==> config.mk <==
export PLATFORM = asap7
export DESIGN_NAME = load_unit
export DESIGN_NICKNAME = d
export VERILOG_FILES = /design/src/rtl/load_unit.sv
export SDC_FILE = /design/constraint.sdc
export NUM_CORES = 1
export LEC_CHECK = 0
export BUFFER_PORTS_ARGS = -buffer_cell BUFx2_ASAP7_75t_R
export CAP_MARGIN = 20
export CORE_MARGIN = 1
export CORE_UTILIZATION = 36
export CORNER = TC
export CTS_CLUSTER_DIAMETER = 50
export DETAILED_ROUTE_END_ITERATION = 6
export PLACE_DENSITY = 0.72
export SLEW_MARGIN = 20
export SYNTH_ARGS = -nofsm -noshare
export SYNTH_HDL_FRONTEND = slang
export SYNTH_SLANG_ARGS = --single-unit
==> constraint.sdc <==
# times in ps, capacitances in fF
create_clock -name clk -period 360 [get_ports clk]
set_input_delay 72 -clock clk [delete_from_list [all_inputs] [get_ports clk]]
set_output_delay 72 -clock clk [all_outputs]
set_load 10 [all_outputs]
==> src/rtl/load_unit.sv <==
// Load unit: accepts one lw/lh/lhu/lb/lbu request, issues a word-aligned read to a
// variable-latency memory port and returns the lane-extracted, extended result.
module load_unit #(
   parameter int unsigned TIMEOUT = 16,
   parameter int unsigned TO_W    = 5
) (
   input  logic        clk,
   input  logic        reset,
   input  logic        ld_valid,
   output logic        ld_ready,
   input  logic [2:0]  ld_type,
   input  logic [31:0] ld_addr,
   output logic        mem_re,
   output logic [31:0] mem_addr,
   input  logic [31:0] mem_rdata,
   input  logic        mem_rvalid,
   output logic        rd_valid,
   output logic [31:0] rd_data,
   output logic        rd_err
);

   typedef enum logic [1:0] {StIdle, StReq, StWait, StResp} state_e;

   localparam logic [2:0] TyLw  = 3'b000;
   localparam logic [2:0] TyLh  = 3'b001;
   localparam logic [2:0] TyLhu = 3'b010;
   localparam logic [2:0] TyLb  = 3'b011;
   localparam logic [2:0] TyLbu = 3'b100;

   state_e            state_q, state_d;
   logic [2:0]        type_q, type_d;
   logic [1:0]        off_q, off_d;
   logic [31:0]       mem_addr_q, mem_addr_d;
   logic [TO_W-1:0]   cnt_q, cnt_d;
   logic [31:0]       rd_data_q, rd_data_d;
   logic              rd_err_q, rd_err_d;

   logic              bad_req;
   logic [15:0]       half_sel;
   logic [7:0]        byte_sel;
   logic [31:0]       ext_data;

   // Request screening happens on the raw inputs so errors skip the memory entirely.
   always_comb begin
      bad_req = 1'b0;
      unique case (ld_type)
         TyLw:        bad_req = (ld_addr[1:0] != 2'b00);
         TyLh, TyLhu: bad_req = ld_addr[0];
         TyLb, TyLbu: bad_req = 1'b0;
         default:     bad_req = 1'b1;
      endcase
   end

   always_comb begin
      half_sel = off_q[1] ? mem_rdata[31:16] : mem_rdata[15:0];
      byte_sel = mem_rdata[7:0];
      unique case (off_q)
         2'd0: byte_sel = mem_rdata[7:0];
         2'd1: byte_sel = mem_rdata[15:8];
         2'd2: byte_sel = mem_rdata[23:16];
         2'd3: byte_sel = mem_rdata[31:24];
         default: byte_sel = mem_rdata[7:0];
      endcase
      ext_data = '0;
      unique case (type_q)
         TyLw:    ext_data = mem_rdata;
         TyLh:    ext_data = {{16{half_sel[15]}}, half_sel};
         TyLhu:   ext_data = {16'h0000, half_sel};
         TyLb:    ext_data = {{24{byte_sel[7]}}, byte_sel};
         TyLbu:   ext_data = {24'h000000, byte_sel};
         default: ext_data = '0;
      endcase
   end

   always_comb begin
      state_d    = state_q;
      type_d     = type_q;
      off_d      = off_q;
      mem_addr_d = mem_addr_q;
      cnt_d      = cnt_q;
      rd_data_d  = rd_data_q;
      rd_err_d   = rd_err_q;
      unique case (state_q)
         StIdle: begin
            if (ld_valid) begin
               type_d     = ld_type;
               off_d      = ld_addr[1:0];
               mem_addr_d = {ld_addr[31:2], 2'b00};
               if (bad_req) begin
                  rd_data_d = '0;
                  rd_err_d  = 1'b1;
                  state_d   = StResp;
               end else begin
                  state_d = StReq;
               end
            end
         end
         StReq: begin
            cnt_d   = '0;
            state_d = StWait;
         end
         StWait: begin
            // rvalid wins over a timeout landing in the same cycle.
            if (mem_rvalid) begin
               rd_data_d = ext_data;
               rd_err_d  = 1'b0;
               state_d   = StResp;
            end else if (cnt_q == TO_W'(TIMEOUT - 1)) begin
               rd_data_d = '0;
               rd_err_d  = 1'b1;
               state_d   = StResp;
            end else begin
               cnt_d = cnt_q + TO_W'(1);
            end
         end
         StResp:  state_d = StIdle;
         default: state_d = StIdle;
      endcase
   end

   always_ff @(posedge clk) begin
      if (reset) begin
         state_q    <= StIdle;
         type_q     <= 3'b000;
         off_q      <= 2'b00;
         mem_addr_q <= '0;
         cnt_q      <= '0;
         rd_data_q  <= '0;
         rd_err_q   <= 1'b0;
      end else begin
         state_q    <= state_d;
         type_q     <= type_d;
         off_q      <= off_d;
         mem_addr_q <= mem_addr_d;
         cnt_q      <= cnt_d;
         rd_data_q  <= rd_data_d;
         rd_err_q   <= rd_err_d;
      end
   end

   assign ld_ready = (state_q == StIdle);
   assign mem_re   = (state_q == StReq);
   assign rd_valid = (state_q == StResp);
   assign mem_addr = mem_addr_q;
   assign rd_data  = rd_data_q;
   assign rd_err   = rd_err_q;

endmodule

==> flow_metrics.tcl, run 1 <==
set metrics [dict create \
    core-area_um2 142 \
    ys_warn_count 1 \
    power_density_nw_per_um2 10700 \
    hold_path_class "input port to flop" \
    drive_above_1_share_pct 43.8 \
    yosysUniqueCellTypes 29 \
    synthCells 419 \
    clock_tree.root_cell "BUFx4" \
    status "complete, no violations" \
    whs_ps 29.8 \
    start_util_pct 36.6 \
    relSlewSlack_pct 67.0 \
    crit_required_ps 288 \
    synth_seq_cells 75 \
    drt.antenna.violating_nets 0 \
    worst_pin_slew_ps 106 \
    viasPerCell 7.05 \
    p_total_mw 0.691 \
    clkLatencyLatePin_ps 62 \
    synth_area_leaders "DFFHQNx1 (42%), AO21x1 (12%), OA211x2 (8.3%)" \
    worst-r2r-setup-slack_ps 68 \
    fp-row-count 44 \
    dp_cells 616 \
    cts_hold_buf 0 \
    power.leakage_nw 55.0 \
    final.setup.worst_slack_ps 53.0 \
    grt_pass1_wl_um 2060 \
    clkTransAtPathRegs_ps 23 \
    num_io_pins 139 \
    drc 0 \
    grt_max_degree 50 \
    num_vias 4457 \
    max_cap_violations 0 \
    critPathLaunch "state_q[0]" \
    cts_buffers 9 \
    routed_wl_um 1340 \
    antennaDiodeCount 0 \
    hold_viol_final 0 \
    h-tree-depth 3 \
    track_usage_pct 8.17 \
    start_kind "flop" \
    cts_sinks 75 \
    cts_tree "built" \
    synth_area_um2 52.2 \
    rsz0062_at_grt "false" \
    grt_pass1_vias 4206 \
    worstPathArrival_ps 235 \
    synth_largest_area_cell "DFFHQNx1" \
    slew_violations 0 \
    fin_crit_ps 307 \
    fp.dieH_um 14.0 \
    crit_type "flop to output pin" \
    cts_setup_buffers 0 \
    final_nets 610 \
    rr_worst_depth 5 \
    hpwl_um 999 \
    first_pass_iters 4 \
    final_area_um2 64.3 \
    end_kind "output pin" \
    period_share_pct 85.3 \
    synth_top_area_share_pct 41.9 \
    pre_cts_slack_ps 74.9 \
    avgRoutedWirePerCell_um 2.12 \
    clock_skew_ps 3.49 \
    post-route-util_pct 45.1 \
    place_congestion 0.581 \
    tns_ps 0 \
    io_buffers 136 \
    endpoint "ld_ready" \
    cts_resized 0 \
    drt_iter0_markers 118 \
    dieArea_um2 197 \
    reg2reg_from "cnt_q[0]" \
    avgSynthCellArea_um2 0.125 \
    final-instance-count-excl-fill 632 \
    seq_area_frac_synth_pct 41.9 \
    critical_path.max_fanout 16 \
    setup_viol_count_final 0 \
    r2r_end "rd_data[2]" \
    fmax_mhz 3260 \
    overflow 0 \
    postPlaceCellArea_um2 62.5 \
    area_growth_pct 23.2 \
    die_w_um 14.0 \
    cts_max_path_buffers 2 \
    ir_drop_mv 3.04 \
]
[cell type report]
| class | count | area (um2) |
|---|---|---|
| fill | 724 | 78.1 |
| multi-input combinational | 229 | 24.0 |
| sequential | 75 | 21.9 |
| timing repair buffer | 143 | 10.5 |
| inverter | 79 | 3.47 |
| tap | 88 | 2.57 |
| clock buffer | 14 | 1.63 |
| clock inverter | 2 | 0.175 |
| tie | 2 | 0.0875 |
[worst max-delay path, cell delays in order (launching register included)]
cell and delay (ps):
DFFHQNx1 72, AND2x2 50, BUFx2 49
[cell families (layout without fill, tap and decap cells)]
kind of cell	after synthesis	in the layout	synth area share, %
compound gates	173	173	36.1
flops	75	75	41.9
simple gates	54	54	9.20
buf+inv	114	238	12.1
xor+xnor	2	2	0.615
other cells	1	2	0.0838
[worst min-delay path by stage]
stage          endpoint  cells past startpoint    from  slack, ps
2_1_floorplan    rd_err                      1  rd_err         57
3_3_place_gp     rd_err                      1  rd_err         60
3_5_place_dp     rd_err                      1  rd_err         60
4_1_cts        cnt_q[0]                      2   reset         28
5_1_grt        cnt_q[0]                      2   reset         27
6_report       cnt_q[0]                      2   reset         30
[state kept, by name, indices dropped and copies added, names as in the netlist]
| register | count |
|---|---|
| rd_data | 32 |
| mem_addr | 30 |
| cnt_q | 5 |
| type_q | 3 |
| off_q | 2 |
| state_q | 2 |
| rd_err | 1 |
[routing by layer]
layer	part of all wire [%]	track usage, %	routed length (um)
M2	37	17.8	496
M3	42	14.7	568
M4	17	5.57	231
M5	3.3	2.19	44
M6	0	0	0
M7	0	0	0
[synth_stat cells]
cell type  instances
AND2x2            22
AND3x1            10
AND4x1             1
AO211x2            1
AO21x1            74
AO21x2             1
AO221x1            9
AO222x2            8
AO32x1            33
AOI211x1           1
AOI21x1            2
BUFx2             30
BUFx3              1
BUFx4f             1
BUFx6f             3
DFFHQNx1          75
INVx1             78
INVx2              1
NAND2x1            4
NOR2x1             9
OA211x2           37
OA21x2             5
OAI21x1            2
OR2x2              2
OR3x1              3
OR4x1              2
OR5x1              1
TIELOx1            1
XOR2x2             2
[power by group]
group          switching, mW  total [mW]  internal, mW
clock                 0.0864       0.170        0.0837
combinational          0.145       0.238        0.0929
sequential           0.00984       0.283         0.273
total                  0.241       0.691         0.450
[cell usage in the layout (no fill, tap or decap), drive strengths merged]
master,count
OR4,2
XOR2,2
OR5,1
AO211,1
AND4,1
NAND2,4
AO222,8
OR2,2
OA21,5
DFFHQN,75
AO32,33
AOI211,1
AO21,75
BUF,157
TIELO,2
AND3,10
NOR2,9
OAI21,2
AOI21,2
OA211,37
AO221,9
OR3,3
AND2,22
INV,81
No activity file was read; power rests on OpenSTA's default activity.
==> inputs of run 2 (changes only) <==
--- a/config.mk
+++ b/config.mk
@@ -8,11 +8,12 @@
 export BUFFER_PORTS_ARGS = -buffer_cell BUFx2_ASAP7_75t_R
 export CAP_MARGIN = 20
 export CORE_MARGIN = 1
-export CORE_UTILIZATION = 36
+export CORE_UTILIZATION = 52
 export CORNER = TC
 export CTS_CLUSTER_DIAMETER = 50
 export DETAILED_ROUTE_END_ITERATION = 6
-export PLACE_DENSITY = 0.72
+export PLACE_DENSITY = 0.93
+export SKIP_CTS_REPAIR_TIMING = 1
 export SLEW_MARGIN = 20
 export SYNTH_ARGS = -nofsm -noshare
 export SYNTH_HDL_FRONTEND = slang
==> flow_metrics.tcl, run 2 (synthesized netlist as in run 1, its figures left out) <==
set metrics [dict create \
    worst_pin_slew_ps 110 \
    cts_buffers 9 \
    hold_start "reset" \
    fin_crit_ps 349 \
    final_nets 612 \
    avgRoutedWirePerCell_um 2.09 \
    worst-path-stages 3 \
    largest_reg_flops 32 \
    critPathLaunch "state_q[0]" \
    clkLatencyLatePin_ps 64 \
    max_cap_violations 0 \
    hold_viol_final 0 \
    cp_common_cell "BUFx3" \
    num_vias 4588 \
    track_usage_pct 10.6 \
    grt_pass1_wl_um 2020 \
    place_congestion 0.590 \
    crit_type "flop to output pin" \
    ir_drop_mv 3.19 \
    r2r_end "rd_data[24]" \
    clock_tree.root_cell "BUFx2" \
    h-tree-depth 3 \
    routed_wl_um 1290 \
    cp_top_family "buffers and inverters" \
    reg2reg_from "off_q[1]" \
    core-area_um2 97.1 \
    nFillCells 507 \
    first_pass_iters 4 \
    power_density_nw_per_um2 10400 \
    drt.antenna.violating_nets 0 \
    clkTransAtPathRegs_ps 36 \
    cts_sinks 75 \
    worstPathArrival_ps 277 \
    fmax_mhz 2860 \
    worst-r2r-setup-slack_ps 57 \
    grt_pass1_vias 4385 \
    end_kind "output pin" \
    cpMaxStageDelayCell "DFFHQNx1" \
    whs_path_depth 2 \
    final_cell_mix "BUFx2 (145), INVx1 (78), DFFHQNx1 (75)" \
    slowest_delay_ps 77 \
    slew_violations 0 \
    overflow 0 \
    period_share_pct 97.1 \
    final_common_cell "BUFx2" \
    min_to "cnt_q[0]" \
    dieArea_um2 144 \
    drt_iter0_markers 203 \
    die_w_um 12.0 \
    hpwl_um 974 \
    io_buffers 136 \
    power.leakage_nw 54.7 \
    rr_worst_depth 5 \
    critical_path.max_fanout 37 \
    antennaDiodeCount 0 \
    rsz0062_at_grt "false" \
    dp_cells 602 \
    grt_max_degree 38 \
    cts_tree "built" \
    clock_skew_ps 5.96 \
    area_growth_pct 21.9 \
    cts_max_path_buffers 2 \
    cp_num_buf_inv 2 \
    status "complete, no violations" \
    fp-row-count 36 \
    tns_ps 0 \
    fp.dieH_um 12.0 \
    start_util_pct 53.7 \
    setup_viol_count_final 0 \
    hold_path_class "input port to flop" \
    viasPerCell 7.45 \
    final-instance-count-excl-fill 616 \
    drive_above_1_share_pct 43.8 \
    cp_cell_sequence "AND2x2 > BUFx3 > BUFx3" \
    crit_required_ps 288 \
    p_total_mw 0.659 \
    relSlewSlack_pct 65.7 \
    num_io_pins 139 \
    drc 0 \
    start_kind "flop" \
]
## run 2: how the worst max path moves through the flow
stage	endpoint	slack, ps
after floorplan	rd_data[22]	102
after global placement	rd_data[15]	68
after detailed placement	rd_data[24]	63
after CTS	ld_ready	5
after global routing	ld_ready	0.7
final	ld_ready	11
## run 2: layout make-up
class	count	area [um2]	area share (%)
clock buffers	13	1.25	1.97
clock inverters	1	0.0729	0.115
inverters	79	3.47	5.46
multi-input cells	229	24.0	37.7
flip-flops and latches	75	21.9	34.4
well taps	72	2.10	3.30
tie cells	2	0.0875	0.138
repair buffers	145	10.8	16.9
## run 2: worst register-to-register path: stages, from the launching register on
cell and delay, ps:
DFFHQNx1 90, INVx2 47, AO21x1 34, AO222x2 68, AO21x1 33, AO32x1 30
## run 2: power by group
part	switching, mW	internal (mW)	leakage (nW)	total [mW]
sequential	0.00984	0.273	16.7	0.282
clock	0.0813	0.0571	1.51	0.138
combinational	0.145	0.0941	36.4	0.239
total	0.236	0.424	54.7	0.659
## run 2: stage by stage
stage,worst slack [ps],utilization (%),hold slack (ps),instance area [um2]
3_5_place_dp,62.6,64.1,58.7,62.2
5_1_grt,0.650,65.5,17.6,63.6
4_1_cts,5.18,65.5,22.8,63.6
3_3_place_gp,67.7,64.1,58.9,62.2
2_1_floorplan,102,-,56.7,52.2
6_report,10.6,65.5,23.9,63.6
## run 2: metal layers
metal	global-route usage (%)	up-vias	wire length, um
M7	0	-	0
M6	0	0	0
M5	3.34	0	54
M4	6.33	71	247
M3	20.4	506	584
M2	22.1	2284	399
M1	-	1727	-
==> inputs of run 3 (changes only) <==
--- a/config.mk
+++ b/config.mk
@@ -7,6 +7,7 @@
 export LEC_CHECK = 0
 export BUFFER_PORTS_ARGS = -buffer_cell BUFx2_ASAP7_75t_R
 export CAP_MARGIN = 20
+export CORE_ASPECT_RATIO = 0.7
 export CORE_MARGIN = 1
 export CORE_UTILIZATION = 52
 export CORNER = TC
==> flow_metrics.tcl, run 3 (synthesized netlist as in run 1, its figures left out) <==
set metrics [dict create \
    p_int_mw 0.452 \
    clkPwrFrac_pct 24.2 \
    place_congestion 0.609 \
    tns_ps 0 \
    hold_viol_final 0 \
    rsz0062_at_grt "false" \
    wl_m4_um 184 \
    slew_violations 0 \
    nFillCells 520 \
    grt_max_degree 68 \
    cts_sinks 75 \
    m2_length_um 405 \
    critical_path.max_fanout 33 \
    p_switching_mw 0.236 \
    clock_skew_ps 4.66 \
    h-tree-depth 3 \
    grt_pass1_wl_um 2020 \
    avgRoutedWirePerCell_um 2.15 \
    relSlewSlack_pct 58.6 \
    antennaDiodeCount 0 \
    drc 0 \
    routed_wl_um 1290 \
    track_usage_pct 10.8 \
    drt.antenna.violating_nets 0 \
    grt_pass1_vias 4327 \
    fin_crit_ps 299 \
    hpwl_um 949 \
    start_util_pct 54.0 \
    power.leakage_nw 54.8 \
    cts_tree "built" \
    routed-wl-m3_um 589 \
    num_io_pins 139 \
    max_cap_violations 0 \
    ir_drop_mv 3.81 \
    cts_max_path_buffers 2 \
    worst_pin_slew_ps 133 \
    drt_iter0_markers 161 \
    clock_tree.root_cell "BUFx4" \
    final_nets 609 \
    core-area_um2 96.7 \
    viasPerCell 7.55 \
    status "complete, no violations" \
    io_buffers 136 \
    area_growth_pct 21.4 \
    period_share_pct 83.0 \
    switching_share_pct 34.3 \
    worst-r2r-setup-slack_ps 61 \
    crit_type "flop to flop" \
    worstPathArrival_ps 356 \
    clkLatencyLatePin_ps 63 \
    seqPwrFrac_pct 41.2 \
    fmax_mhz 3350 \
    fp.dieH_um 10.4 \
    dieArea_um2 145 \
    largest_reg_flops 32 \
    start_kind "flop" \
    cts_buffers 9 \
    overflow 0 \
    clkTransAtPathRegs_ps 22 \
    fp-row-count 30 \
    dp_cells 587 \
    crit_required_ps 417 \
    setup_viol_count_final 0 \
    die_w_um 14.0 \
    drive_above_1_share_pct 43.5 \
    final_cell_mix "BUFx2 (137), INVx1 (78), DFFHQNx1 (75)" \
    hold_path_class "input port to flop" \
    first_pass_iters 5 \
    num_vias 4546 \
    p_comb_share_pct 34.6 \
    final-instance-count-excl-fill 602 \
    final_common_cell "BUFx2" \
    power_density_nw_per_um2 10900 \
    end_kind "flop" \
]
-- run 3: critical path, stage by stage (launching register included) --
cell,delay (ps)
DFFHQNx1,71
OR4x1,51
OA21x2,29
OA21x2,26
AO21x2,59
AO32x1,49
-- run 3: routing by layer --
metal  share of wire, %  GRT usage, %  vias up
M7                    0             0        -
M6                    0             0        0
M5                  8.8          6.07        0
M4                   14          4.10      124
M3                   46          19.8      435
M2                   31          23.3     2265
M1                    -             -     1722
-- run 3: path summary, 6_finish.rpt --
check,to,startpoint,depth (start not counted)
worst min register to register,rd_err,rd_err,1
worst max register to register,rd_data[2],cnt_q[0],5
worst max-delay path,rd_data[2],cnt_q[0],5
worst min-delay path,cnt_q[0],reset,2
-- run 3: per-stage QoR --
step | instance area (um2) | util [%] | hold WS, ps | worst slack, ps | power (mW)
2_1_floorplan | 52.2 | - | 56.7 | 102 | 0.490
3_3_place_gp | 61.6 | 63.7 | 60.5 | 78.1 | 0.527
3_5_place_dp | 61.6 | 63.7 | 61.4 | 72.0 | 0.529
4_1_cts | 63.3 | 65.5 | 28.3 | 67.0 | 0.688
5_1_grt | 63.3 | 65.5 | 28.0 | 57.1 | 0.705
6_report | 63.3 | 65.5 | 30.0 | 61.1 | 0.688
-- run 3: power by group through the flow --
stage / Combinational [mW] / Clock (mW) / Sequential (mW)
final: 0.238 / 0.166 / 0.283
after global routing: 0.246 / 0.175 / 0.284
after CTS: 0.237 / 0.167 / 0.283
after detailed placement: 0.236 / 0 / 0.294
after global placement: 0.233 / 0 / 0.293
after floorplan: 0.199 / 0 / 0.291
-- run 3: area by class of cell --
| cell class | instances | area (um2) | area share [%] |
|---|---|---|---|
| Clock buffer | 15 | 1.75 | 2.76 |
| Inverter | 79 | 3.47 | 5.48 |
| Multi-Input combinational cell | 229 | 24.0 | 37.8 |
| Sequential cell | 75 | 21.9 | 34.5 |
| Tap cell | 60 | 1.75 | 2.76 |
| Tie cell | 2 | 0.0875 | 0.138 |
| Timing Repair Buffer | 142 | 10.4 | 16.5 |
